**config.mk**
```make
export PLATFORM = ihp-sg13g2
export DESIGN_NAME = seq_detector_param
export DESIGN_NICKNAME = d
export VERILOG_FILES = /design/src/rtl/seq_detector_param_pkg.sv /design/src/rtl/seq_detector_param_sat_counter.sv /design/src/rtl/seq_detector_param.sv
export SDC_FILE = /design/constraint.sdc
export NUM_CORES = 1
export LEC_CHECK = 0
export ABC_AREA = 1
export ABC_CLOCK_PERIOD_IN_PS = 1400
export BUFFER_PORTS_ARGS = -buffer_cell sg13g2_buf_2
export CAP_MARGIN = 20
export CORE_UTILIZATION = 45
export CTS_CLUSTER_DIAMETER = 40
export DETAILED_ROUTE_END_ITERATION = 7
export PLACE_DENSITY = 0.71
export SYNTH_ARGS = -nofsm -noshare
export SYNTH_HDL_FRONTEND = slang
export SYNTH_SLANG_ARGS = --single-unit
```
**constraint.sdc**
```tcl
create_clock -name clk -period 1.4 [get_ports clk]
set_input_delay 0.42 -clock clk [delete_from_list [all_inputs] [get_ports clk]]
set_output_delay 0.42 -clock clk [all_outputs]
set_load 0.02 [all_outputs]
```
**src/rtl/seq_detector_param_pkg.sv**
```systemverilog
// Shared definitions for the serial pattern detector: state encodings used by display
// logic, reset-time pattern defaults and the length-field width derivation.
package seq_detector_param_pkg;

  typedef enum logic [1:0] {
    ST_DISABLED = 2'd0,
    ST_FILL     = 2'd1,
    ST_ARMED    = 2'd2
  } det_state_e;

  localparam int         DEF_MAX_LEN = 8;
  localparam logic [7:0] DEF_PATTERN = 8'b0001_1010;
  localparam int         DEF_LEN     = 5;
  localparam int         DEF_CNT_W   = 8;

  function automatic int len_width(input int max_len);
    return $clog2(max_len + 1);
  endfunction

endpackage

```
**src/rtl/seq_detector_param_sat_counter.sv**
```systemverilog
// Saturating up-counter with synchronous clear; a clear coinciding with an
// increment yields one.
module sat_counter #(
  parameter int P_WIDTH = 8
) (
  input  logic               clk,
  input  logic               rst_n,
  input  logic               inc,
  input  logic               clr,
  output logic [P_WIDTH-1:0] count
);

  logic [P_WIDTH-1:0] count_q;
  logic [P_WIDTH-1:0] count_d;

  always_comb begin
    count_d = count_q;
    if (clr) begin
      count_d = inc ? P_WIDTH'(1) : '0;
    end else if (inc && (count_q != '1)) begin
      count_d = count_q + P_WIDTH'(1);
    end
  end

  always_ff @(posedge clk or negedge rst_n) begin
    if (!rst_n) begin
      count_q <= '0;
    end else begin
      count_q <= count_d;
    end
  end

  assign count = count_q;

endmodule

```
**src/rtl/seq_detector_param.sv**
```systemverilog
// Serial pattern detector with a runtime-loadable pattern of up to P_MAX_LEN bits,
// overlapping/non-overlapping detection and a saturating match count.
module seq_detector_param
  import seq_detector_param_pkg::*;
#(
  parameter int                   P_MAX_LEN     = DEF_MAX_LEN,
  parameter logic [P_MAX_LEN-1:0] P_RST_PATTERN = P_MAX_LEN'(DEF_PATTERN),
  parameter int                   P_RST_LEN     = DEF_LEN,
  parameter int                   P_CNT_W       = DEF_CNT_W,
  parameter int                   L_LEN_W       = len_width(P_MAX_LEN)
) (
  input  logic                 clk,
  input  logic                 rst_n,
  input  logic                 seq_in,
  input  logic                 seq_valid,
  input  logic                 mode_overlap,
  input  logic                 pat_wr,
  input  logic [P_MAX_LEN-1:0] pat_data,
  input  logic [L_LEN_W-1:0]   pat_len,
  input  logic                 cnt_clr,
  output logic [P_MAX_LEN-1:0] LED_seq_in,
  output logic                 LED_seq_equal,
  output logic [P_CNT_W-1:0]   match_cnt,
  output logic                 armed
);

  logic [P_MAX_LEN-1:0] pat_q, pat_d;
  logic [L_LEN_W-1:0]   len_q, len_d;
  logic [P_MAX_LEN-1:0] hist_q, hist_d;
  logic [L_LEN_W-1:0]   fill_q, fill_d;
  logic                 equal_q, equal_d;
  logic                 armed_q, armed_d;

  det_state_e           state;
  logic [P_MAX_LEN-1:0] mask;
  logic [P_MAX_LEN-1:0] hist_shift;
  logic [L_LEN_W:0]     fill_inc;
  logic                 match;

  // State is implied by the length/fill registers rather than held separately.
  always_comb begin
    if (len_q == '0) begin
      state = ST_DISABLED;
    end else if (fill_q < len_q) begin
      state = ST_FILL;
    end else begin
      state = ST_ARMED;
    end
  end

  always_comb begin
    mask = '0;
    for (int i = 0; i < P_MAX_LEN; i++) begin
      mask[i] = (L_LEN_W'(i) < len_q);
    end
  end

  assign hist_shift = {hist_q[P_MAX_LEN-2:0], seq_in};
  assign fill_inc   = {1'b0, fill_q} + {{L_LEN_W{1'b0}}, 1'b1};

  // The incoming bit completes the window, so it is compared before it is registered.
  assign match = !pat_wr && seq_valid && (state != ST_DISABLED) &&
                 (fill_inc >= {1'b0, len_q}) &&
                 (((hist_shift ^ pat_q) & mask) == '0);

  always_comb begin
    pat_d   = pat_q;
    len_d   = len_q;
    hist_d  = hist_q;
    fill_d  = fill_q;
    equal_d = match;
    if (pat_wr) begin
      pat_d  = pat_data;
      len_d  = (pat_len > L_LEN_W'(P_MAX_LEN)) ? L_LEN_W'(P_MAX_LEN) : pat_len;
      hist_d = '0;
      fill_d = '0;
    end else if (seq_valid && (state != ST_DISABLED)) begin
      hist_d = hist_shift;
      if (match && !mode_overlap) begin
        fill_d = '0;
      end else if (fill_q < len_q) begin
        fill_d = fill_inc[L_LEN_W-1:0];
      end
    end
    armed_d = (len_d != '0) && (fill_d == len_d);
  end

  always_ff @(posedge clk or negedge rst_n) begin
    if (!rst_n) begin
      pat_q   <= P_RST_PATTERN;
      len_q   <= L_LEN_W'(P_RST_LEN);
      hist_q  <= '0;
      fill_q  <= '0;
      equal_q <= 1'b0;
      armed_q <= 1'b0;
    end else begin
      pat_q   <= pat_d;
      len_q   <= len_d;
      hist_q  <= hist_d;
      fill_q  <= fill_d;
      equal_q <= equal_d;
      armed_q <= armed_d;
    end
  end

  sat_counter #(
    .P_WIDTH(P_CNT_W)
  ) u_match_cnt (
    .clk  (clk),
    .rst_n(rst_n),
    .inc  (match),
    .clr  (cnt_clr),
    .count(match_cnt)
  );

  assign LED_seq_in    = hist_q;
  assign LED_seq_equal = equal_q;
  assign armed         = armed_q;

endmodule

```
==> results of run 1 <==
[flip-flops by register name, summed over array words and instances (netlist names)]
name	count
fill_q	4
u_match_cnt.count	8
armed	1
pat_q	8
LED_seq_in	8
len_q	4
LED_seq_equal	1
[worst register-to-register path: cells and delay by family, from the launching register on]
family                 cells  stage delay [ns]
AND/OR/NAND/NOR           12             0.79
buffers and inverters      3             0.22
flip-flops                 1             0.21
[cell families after synthesis]
kind of cell | share of synthesized area [%]
compound gates | 10.3
buf+inv | 6.89
flops | 49.4
mux | 2.15
xor+xnor | 4.31
simple gates | 26.9
[power groups by stage]
stage | combinational [mW] | clock [mW] | sequential (mW)
2_1_floorplan | 0.133 | 0 | 1.40
3_3_place_gp | 0.221 | 0 | 1.40
3_5_place_dp | 0.224 | 0 | 1.40
4_1_cts | 0.224 | 0.502 | 1.38
5_1_grt | 0.288 | 0.544 | 1.39
6_report | 0.255 | 0.489 | 1.39
[layout make-up]
| type | instances | area share, % |
|---|---|---|
| Sequential cell | 34 | 39.5 |
| Multi-Input combinational cell | 162 | 35.9 |
| Timing Repair Buffer | 82 | 15.5 |
| Inverter | 38 | 5.28 |
| Clock buffer | 9 | 3.07 |
| Clock inverter | 6 | 0.766 |
[how the worst max path moves through the flow]
stage,start,cells after the start,end
global placement,seq_in,13,armed
finish,len_q[3],15,armed
CTS,len_q[2],14,armed
global route,len_q[3],14,armed
floorplan,seq_in,10,u_match_cnt.count[2]
detailed placement,seq_in,13,armed
[placed cells by master, fill, tap and decap left out, types with 4 or more instances in the layout]
| master | n |
|---|---|
| buf_1 | 45 |
| o21ai_1 | 15 |
| xnor2_1 | 5 |
| dfrbpq_2 | 9 |
| xor2_1 | 5 |
| nor2_2 | 11 |
| inv_2 | 4 |
| dfrbpq_1 | 25 |
| buf_4 | 9 |
| a22oi_1 | 7 |
| mux2_1 | 4 |
| inv_1 | 38 |
| nand2_2 | 12 |
| nand3_1 | 13 |
| a21oi_1 | 13 |
| buf_2 | 37 |
| nand2_1 | 51 |
| nor2_1 | 13 |
[layer usage]
layer | vias up | share of wire [%] | routed length [µm]
Metal5 | - | 0 | 0
Metal2 | 750 | 57 | 3840
Metal4 | 0 | 1.1 | 73
Metal1 | 961 | - | -
Metal3 | 24 | 42 | 2790
[timing repair]
item                                    4_1_cts  5_1_grt
gates resized for setup                       0       28
endpoints found under the setup margin        0        8
setup buffers                                 0       16
hold endpoints to repair                      0        0
hold buffers                                  0        0
==> reports/metrics.yaml, run 1 <==
arrival_ns: 1.44
h-tree-depth: 3
synthTopCellsByArea: "dfrbpq_1 (49%), nand2_1 (12%), inv_1 (5.8%), nor2_1 (4.5%), a21oi_1 (4.0%)"
antenna_cells: 0
switching_power_mw: 0.415
post-route-util_pct: 59.6
worstHoldPathType: "reg2reg"
power_mw: 2.14
p_leak_nw: 198
die_y_um: 122
seqPwrFrac_pct: 65.1
io_pins: 37
cellPowerDensity_nw_per_um2: 501
multi_input_area_um2: 1530
path_buf_inv: 3
route.detailed.wl_per_inst_um: 20.2
fmax_ghz: 0.748
antenna_found_initial: 0
critPathKind: "reg2reg"
track_usage_pct: 6.43
cts_tree: "done"
finalWorstSetupSlack_ns: 0.0632
grt_pass1_wl_um: 10300
cts.clk_slew.worst_paths_ns: 0.04
hold_slack_ns: 0.300
path_cells: "inv_4 > buf_1 > nand2_1 > nand2_1 > nand2_1 > nor2_2 > nor2_2 > nor2_2 > nand3_1 > buf_1 > nand3_1 > nand3_1 > nand2_1 > nand2_1 > nor2_1"
yosys_register_bits: 34
die_area_um2: 14800
hold_viol: 0
gr-usage-metal4_pct: 0
min_from: "u_match_cnt.count[7]"
io_buffer_count: 36
syn_nets: 255
drt_wl_total_um: 6700
clk_latency_ns: 0.23
rsz0062_at_grt: "yes"
pwr-share-clk_pct: 22.9
critPathSlowestCell: "dfrbpq_2"
via_count: 1735
slew_headroom_pct: 90.9
drtPass1Iterations: 4
slew_violations: 0
coreArea_um2: 7150
busiest_layer: "Metal2"
cpMostUsedCell: "nand2_1"
r2r_cells: 15
num_rows: 22
gr-usage-metal2_pct: 16.3
grt_pass1_vias: 1737
worstSetupEndpointType: "flip-flop"
fin_cells: 331
maxCapViolations: 0
path_max_fanout: 5
critPathTopFamily: "simple AND/OR/NAND/NOR gates"
fin_area_um2: 4260
cpPeakStageDelay_ns: 0.21
outcome: "complete, no violations"
synth-main-ff-cell: "dfrbpq_1"
gr-usage-metal3_pct: 10.1
post-place-ws_ns: -0.0808
num-nets-final: 346
ys_top_cells_by_count: "nand2_1 (56), inv_1 (36), dfrbpq_1 (34)"
worst_pin_slew_ns: 0.228
setup_violations: 0
cts.path.max_buffers: 2
start_kind: "flip-flop"
cts_root_buffer: "buf_4"
syn_inst: 236
grt_max_degree: 9
drcViolationCount: 0
tns_ns: 0
die_x_um: 122
placed_area_um2: 3900
r2r_start: "len_q[3]"
dp_cells: 300
holdPathStages: 2
swShare_pct: 19.4
ys_seq_area_share_pct: 49.4
cts_made_buffers: 9
gr-total-overflow: 0
finalCriticalPeriod_ns: 1.34
gp_congestion: 0.503
drt-initial-drc-count: 92
dp_hpwl_um: 4970
worstPathRequired_ns: 1.51
nWellTaps: 0
yosysUniqueCellTypes: 22
r2r-end: "armed"
drive_above_1_share_pct: 27.2
combPwrFrac_pct: 11.9
initial_core_util_pct: 47.2
rrSetupSlack_ns: 0.06
fill_cells: 410
ys_warn_count: 1
peakVddDrop_mv: 7.34
hold_path_end: "u_match_cnt.count[7]"
skew_ns: 0.00600
synth_top_area_share_pct: 49.4
p_int_mw: 1.72
syn_area_per_cell_um2: 14.3
drv_fanout: 0
synthesis.area_um2: 3370
syn2layout_area_growth_pct: 26.5
post-route-period-util_pct: 95.5
seq_area_um2: 1680
ant_nets: 0
cts.sinks: 34
synth_top_area_cell: "dfrbpq_1"
viasPerCell: 5.24
synth.most_common_cell: "nand2_1"
No activity file was read; power rests on OpenSTA's default activity.
==> run 2, diff against run 1 <==
--- a/config.mk
+++ b/config.mk
@@ -9,10 +9,12 @@
 export ABC_CLOCK_PERIOD_IN_PS = 1400
 export BUFFER_PORTS_ARGS = -buffer_cell sg13g2_buf_2
 export CAP_MARGIN = 20
+export CORE_MARGIN = 20
 export CORE_UTILIZATION = 45
 export CTS_CLUSTER_DIAMETER = 40
 export DETAILED_ROUTE_END_ITERATION = 7
 export PLACE_DENSITY = 0.71
 export SYNTH_ARGS = -nofsm -noshare
 export SYNTH_HDL_FRONTEND = slang
+export SYNTH_HIERARCHICAL = 1
 export SYNTH_SLANG_ARGS = --single-unit
==> constraint.sdc (replaced) <==
create_clock -name clk -period 1.4 [get_ports clk]
set_input_delay 0.14 -clock clk [delete_from_list [all_inputs] [get_ports clk]]
set_output_delay 0.14 -clock clk [all_outputs]
set_load 0.02 [all_outputs]
==> reports/metrics.yaml, run 2 <==
nWellTaps: 0
die_area_um2: 16200
skew_ns: 0.00480
post-route-period-util_pct: 102
hold_slack_ns: 0.0433
layout_common_cells: "nand2_1 (50), buf_1 (37), buf_2 (36)"
p_leak_nw: 206
drtPass1Iterations: 4
hold_viol: 0
pwr-share-clk_pct: 22.3
die_x_um: 127
synthesis.area_um2: 3430
via_count: 1762
h-tree-depth: 3
antenna_cells: 0
placed_area_um2: 3900
io_buffer_count: 36
io_pins: 37
combPwrFrac_pct: 13.0
ys_warn_count: 4
drv_fanout: 0
synthTopCellsByArea: "dfrbpq_1 (48%), nand2_1 (12%), nor2_1 (5.7%), nand3_1 (4.8%), o21ai_1 (4.2%)"
cts.path.max_buffers: 2
num-nets-final: 342
critPathKind: "reg2reg"
seqPwrFrac_pct: 64.7
post-place-ws_ns: -0.0682
syn2layout_area_growth_pct: 24.1
slew_violations: 0
coreArea_um2: 7220
cts_tree: "done"
synth_top_area_share_pct: 48.5
outcome: "complete, but fails checks"
ant_nets: 0
yosys_register_bits: 34
final_common_cell: "nand2_1"
finalWorstSetupSlack_ns: -0.0282
die_y_um: 127
setup_violations: 1
cellPowerDensity_nw_per_um2: 511
slew_headroom_pct: 90.2
drt_wl_total_um: 6780
track_usage_pct: 5.88
cts_root_buffer: "buf_4"
worst_pin_slew_ns: 0.247
rsz0062_at_grt: "yes"
violations: "setup timing"
tns_ns: -0.0282
switching_power_mw: 0.434
synth.most_common_cell: "nand2_1"
path_max_fanout: 4
ys_top_cells_by_count: "nand2_1 (59), dfrbpq_1 (34), nor2_1 (27)"
grt_pass1_vias: 1738
drt-initial-drc-count: 64
worstHoldPathType: "in2reg"
route.detailed.wl_per_inst_um: 20.7
viasPerCell: 5.39
drcViolationCount: 0
worstPathRequired_ns: 1.50
synth_top_area_cell: "dfrbpq_1"
gr-total-overflow: 0
cts.sinks: 34
peakVddDrop_mv: 4.16
gp_congestion: 0.520
cts_made_buffers: 9
yosysUniqueCellTypes: 23
fmax_ghz: 0.700
dp_hpwl_um: 5000
maxCapViolations: 0
cts.clk_slew.worst_paths_ns: 0.04
grt_max_degree: 9
initial_core_util_pct: 47.5
num_rows: 22
fin_area_um2: 4260
antenna_found_initial: 0
swShare_pct: 19.9
synth-main-ff-cell: "dfrbpq_1"
ys_seq_area_share_pct: 48.5
worstSetupEndpointType: "flip-flop"
drive_above_1_share_pct: 26.6
start_kind: "flip-flop"
grt_pass1_wl_um: 10400
arrival_ns: 1.53
syn_nets: 260
p_int_mw: 1.74
finalCriticalPeriod_ns: 1.43
clk_latency_ns: 0.22
syn_inst: 241
syn_area_per_cell_um2: 14.3
run 2: cell count changes in the layout (fill, tap and decap cells not counted), moves of 2 or more:
cell     previous run  this run
nor3_1              2         6
nor2_1             13        22
a21oi_1            13         8
nand2_2            12        18
a22oi_1             7         5
nand3_1            13        18
buf_1              45        37
inv_2               4         1
a21oi_2             2         0
inv_1              38        31
nor2_2             11         8
run 2: layer usage:
layer / track usage [%] / wire, µm / vias to the layer above
Metal2: 15.0 / 3690 / 762
Metal4: 0 / 140 / 3
Metal3: 9.20 / 2930 / 30
Metal5: 0 / 22 / -
Metal1: - / - / 967
run 2: worst paths after layout:
check | start | slack, ns | cells past startpoint | to
worst max-delay path | fill_q[1] | -0.03 | 14 | armed
min in group asynchronous | rst_n | 0.16 | 1 | pat_q[4]
worst min-delay path | pat_data[1] | 0.04 | 2 | pat_q[1]
worst min register to register | LED_seq_in[7] | 0.31 | 2 | LED_seq_in[7]
worst max register to register | fill_q[1] | -0.03 | 14 | armed
max in group asynchronous | rst_n | 0.92 | 2 | u_match_cnt/count[3]
run 2: power by group through the flow:
stage / Combinational, mW / Clock, mW / Sequential, mW
4_1_cts: 0.257 / 0.504 / 1.41
5_1_grt: 0.311 / 0.547 / 1.41
2_1_floorplan: 0.145 / 0 / 1.42
3_5_place_dp: 0.252 / 0 / 1.42
3_3_place_gp: 0.250 / 0 / 1.42
6_report: 0.283 / 0.487 / 1.41
run 2: kinds of logic (layout without fill, tap and decap cells):
family	after synthesis	in the layout	share of synthesized area, %
simple gates	131	131	31.1
flops	34	34	48.5
buf+inv	32	118	5.76
compound gates	29	29	7.92
xor+xnor	11	11	4.65
mux	4	4	2.11
run 2: layout make-up:
class                      instances  area [µm²]
fill                             404        2960
multi-input combinational        175        1620
timing repair buffer              74         619
clock buffer                       9         131
sequential                        34        1680
clock inverter                     6        32.7
inverter                          29         176
run 2: per-stage QoR:
stage	std cells	util, %	power, mW
2_1_floorplan	241	-	1.57
4_1_cts	312	56.6	2.17
5_1_grt	327	59.0	2.27
6_report	327	59.0	2.18
3_5_place_dp	296	54.0	1.67
3_3_place_gp	296	54.0	1.67
run 2: worst max-delay path, stage by stage (launching register included):
cell      delay (ns)
dfrbpq_2        0.21
nand2_2         0.09
xnor2_1         0.15
nor2_1          0.07
a21oi_1         0.07
nand2_1         0.08
nand2_2         0.04
nand3_1         0.15
nand2_1         0.08
nand2_2         0.05
nand2_2         0.04
xor2_1          0.07
nor2_2          0.10
nand2_2         0.06
nor2b_2         0.04
run 2: timing repair:
item                                    in CTS  in global routing
endpoints found under the setup margin       1                  8
resized for setup                            6                 19
hold buffers                                 0                  0
pin swaps                                    2                 14
setup buffers                                1                 16
==> run 3, diff against run 2 <==
--- a/config.mk
+++ b/config.mk
@@ -16,5 +16,4 @@
 export PLACE_DENSITY = 0.71
 export SYNTH_ARGS = -nofsm -noshare
 export SYNTH_HDL_FRONTEND = slang
-export SYNTH_HIERARCHICAL = 1
 export SYNTH_SLANG_ARGS = --single-unit
==> reports/metrics.yaml, run 3 (same netlist as run 1, synthesis figures left out) <==
outcome: "complete, no violations"
cts_tree: "done"
cpPeakStageDelay_ns: 0.20
finalWorstSetupSlack_ns: 0.0408
track_usage_pct: 5.65
via_count: 1634
die_area_um2: 16000
grt_pass1_wl_um: 9710
critPathKind: "reg2reg"
dp_hpwl_um: 4780
post-place-ws_ns: 0.00763
setup_violations: 0
slew_headroom_pct: 90.1
worst_pin_slew_ns: 0.247
cts_made_buffers: 9
cts_hold_buf: 0
final_common_cell: "nand2_1"
skew_ns: 0.00609
cts.sinks: 34
worstPathRequired_ns: 1.51
drtPass1Iterations: 4
fin_area_um2: 4100
die_y_um: 127
num_rows: 22
cellPowerDensity_nw_per_um2: 518
drcViolationCount: 0
drt-initial-drc-count: 79
die_x_um: 127
route.detailed.wl_per_inst_um: 20.4
h-tree-depth: 3
clk_latency_ns: 0.23
gr-total-overflow: 0
drive_above_1_share_pct: 25.4
coreArea_um2: 7150
io_pins: 37
maxCapViolations: 0
rrSetupSlack_ns: 0.04
dp_cells: 281
grt_pass1_vias: 1655
antenna_found_initial: 0
drt_wl_total_um: 6350
cts.clk_slew.worst_paths_ns: 0.04
gp_congestion: 0.494
cts.path.max_buffers: 2
start_kind: "flip-flop"
post-route-period-util_pct: 97.1
fmax_ghz: 0.736
viasPerCell: 5.25
path_cells: "buf_1 > inv_1 > a22oi_1 > nand2_1 > nand3_1 > xnor2_1 > nand3_1 > nand2_1 > nor2b_1 > nor2_1 > nand2_1 > nor2_1"
critPathSlowestCell: "dfrbpq_2"
initial_core_util_pct: 47.2
finalCriticalPeriod_ns: 1.36
syn2layout_area_growth_pct: 21.5
peakVddDrop_mv: 16.3
cts_root_buffer: "buf_4"
arrival_ns: 1.47
antenna_cells: 0
rsz0062_at_grt: "yes"
worstSetupEndpointType: "flip-flop"
io_buffer_count: 36
worstHoldPathType: "in2reg"
drv_fanout: 0
cpMostUsedCell: "nand2_1"
placed_area_um2: 3760
path_max_fanout: 4
layout_common_cells: "nand2_1 (54), inv_1 (40), buf_2 (36)"
fin_cells: 311
nWellTaps: 0
grt_max_degree: 9
p_leak_nw: 209
num-nets-final: 326
ant_nets: 0
hold_viol: 0
fill_cells: 409
slew_violations: 0
[run 3: final cells by class]
class                      count  area (µm²)  share of cell area [%]
timing repair buffer          62         532                    13.0
sequential                    34        1680                    41.0
clock buffer                   9         131                    3.19
multi-input combinational    162        1500                    36.6
inverter                      38         221                    5.41
clock inverter                 6        32.7                   0.798
[run 3: final timing paths]
check	start	endpoint	depth (start not counted)
setup / recovery	len_q[2]	armed	12
hold / removal	pat_data[3]	pat_q[3]	2
setup reg to reg	len_q[2]	armed	12
hold reg to reg	u_match_cnt.count[4]	u_match_cnt.count[4]	2
max in group asynchronous	rst_n	len_q[0]	2
min in group asynchronous	rst_n	pat_q[5]	1
[run 3: report_power, final]
| group | internal [mW] | total, mW | switching, mW |
|---|---|---|---|
| clock | 0.248 | 0.492 | 0.243 |
| combinational | 0.105 | 0.242 | 0.138 |
| sequential | 1.36 | 1.39 | 0.0260 |
[run 3: worst max-delay path, delay by kind of cell, from the launching register on]
kind / cells / cell delay (ns)
simple gates: 8 / 0.60
buf+inv: 2 / 0.24
flops: 1 / 0.20
compound gates: 1 / 0.10
xor+xnor: 1 / 0.10
[run 3: repair_timing]
item                       CTS  global route
setup buffers                0            15
setup endpoints to repair    1             6
cloned                       0             0
gates resized for setup      2            15
pin swaps                    1            12
[run 3: per-layer routing]
| metal | vias to the layer above | wire [µm] | GRT usage [%] |
|---|---|---|---|
| Metal5 | - | 0 | 0 |
| Metal4 | 0 | 94 | 0 |
| Metal3 | 16 | 2890 | 9.40 |
| Metal2 | 701 | 3360 | 13.7 |
| Metal1 | 917 | - | - |
[run 3: stage by stage]
stage               TNS (ns)  hold WS, ns  util, %  total power [mW]
global placement           0        0.274     52.6              1.61
global route         -0.0925       0.0190     57.3              2.20
detailed placement         0        0.274     52.6              1.61
finish                     0       0.0399     57.3              2.12
floorplan                  0        0.196        -              1.53
CTS                        0       0.0322     55.0              2.10
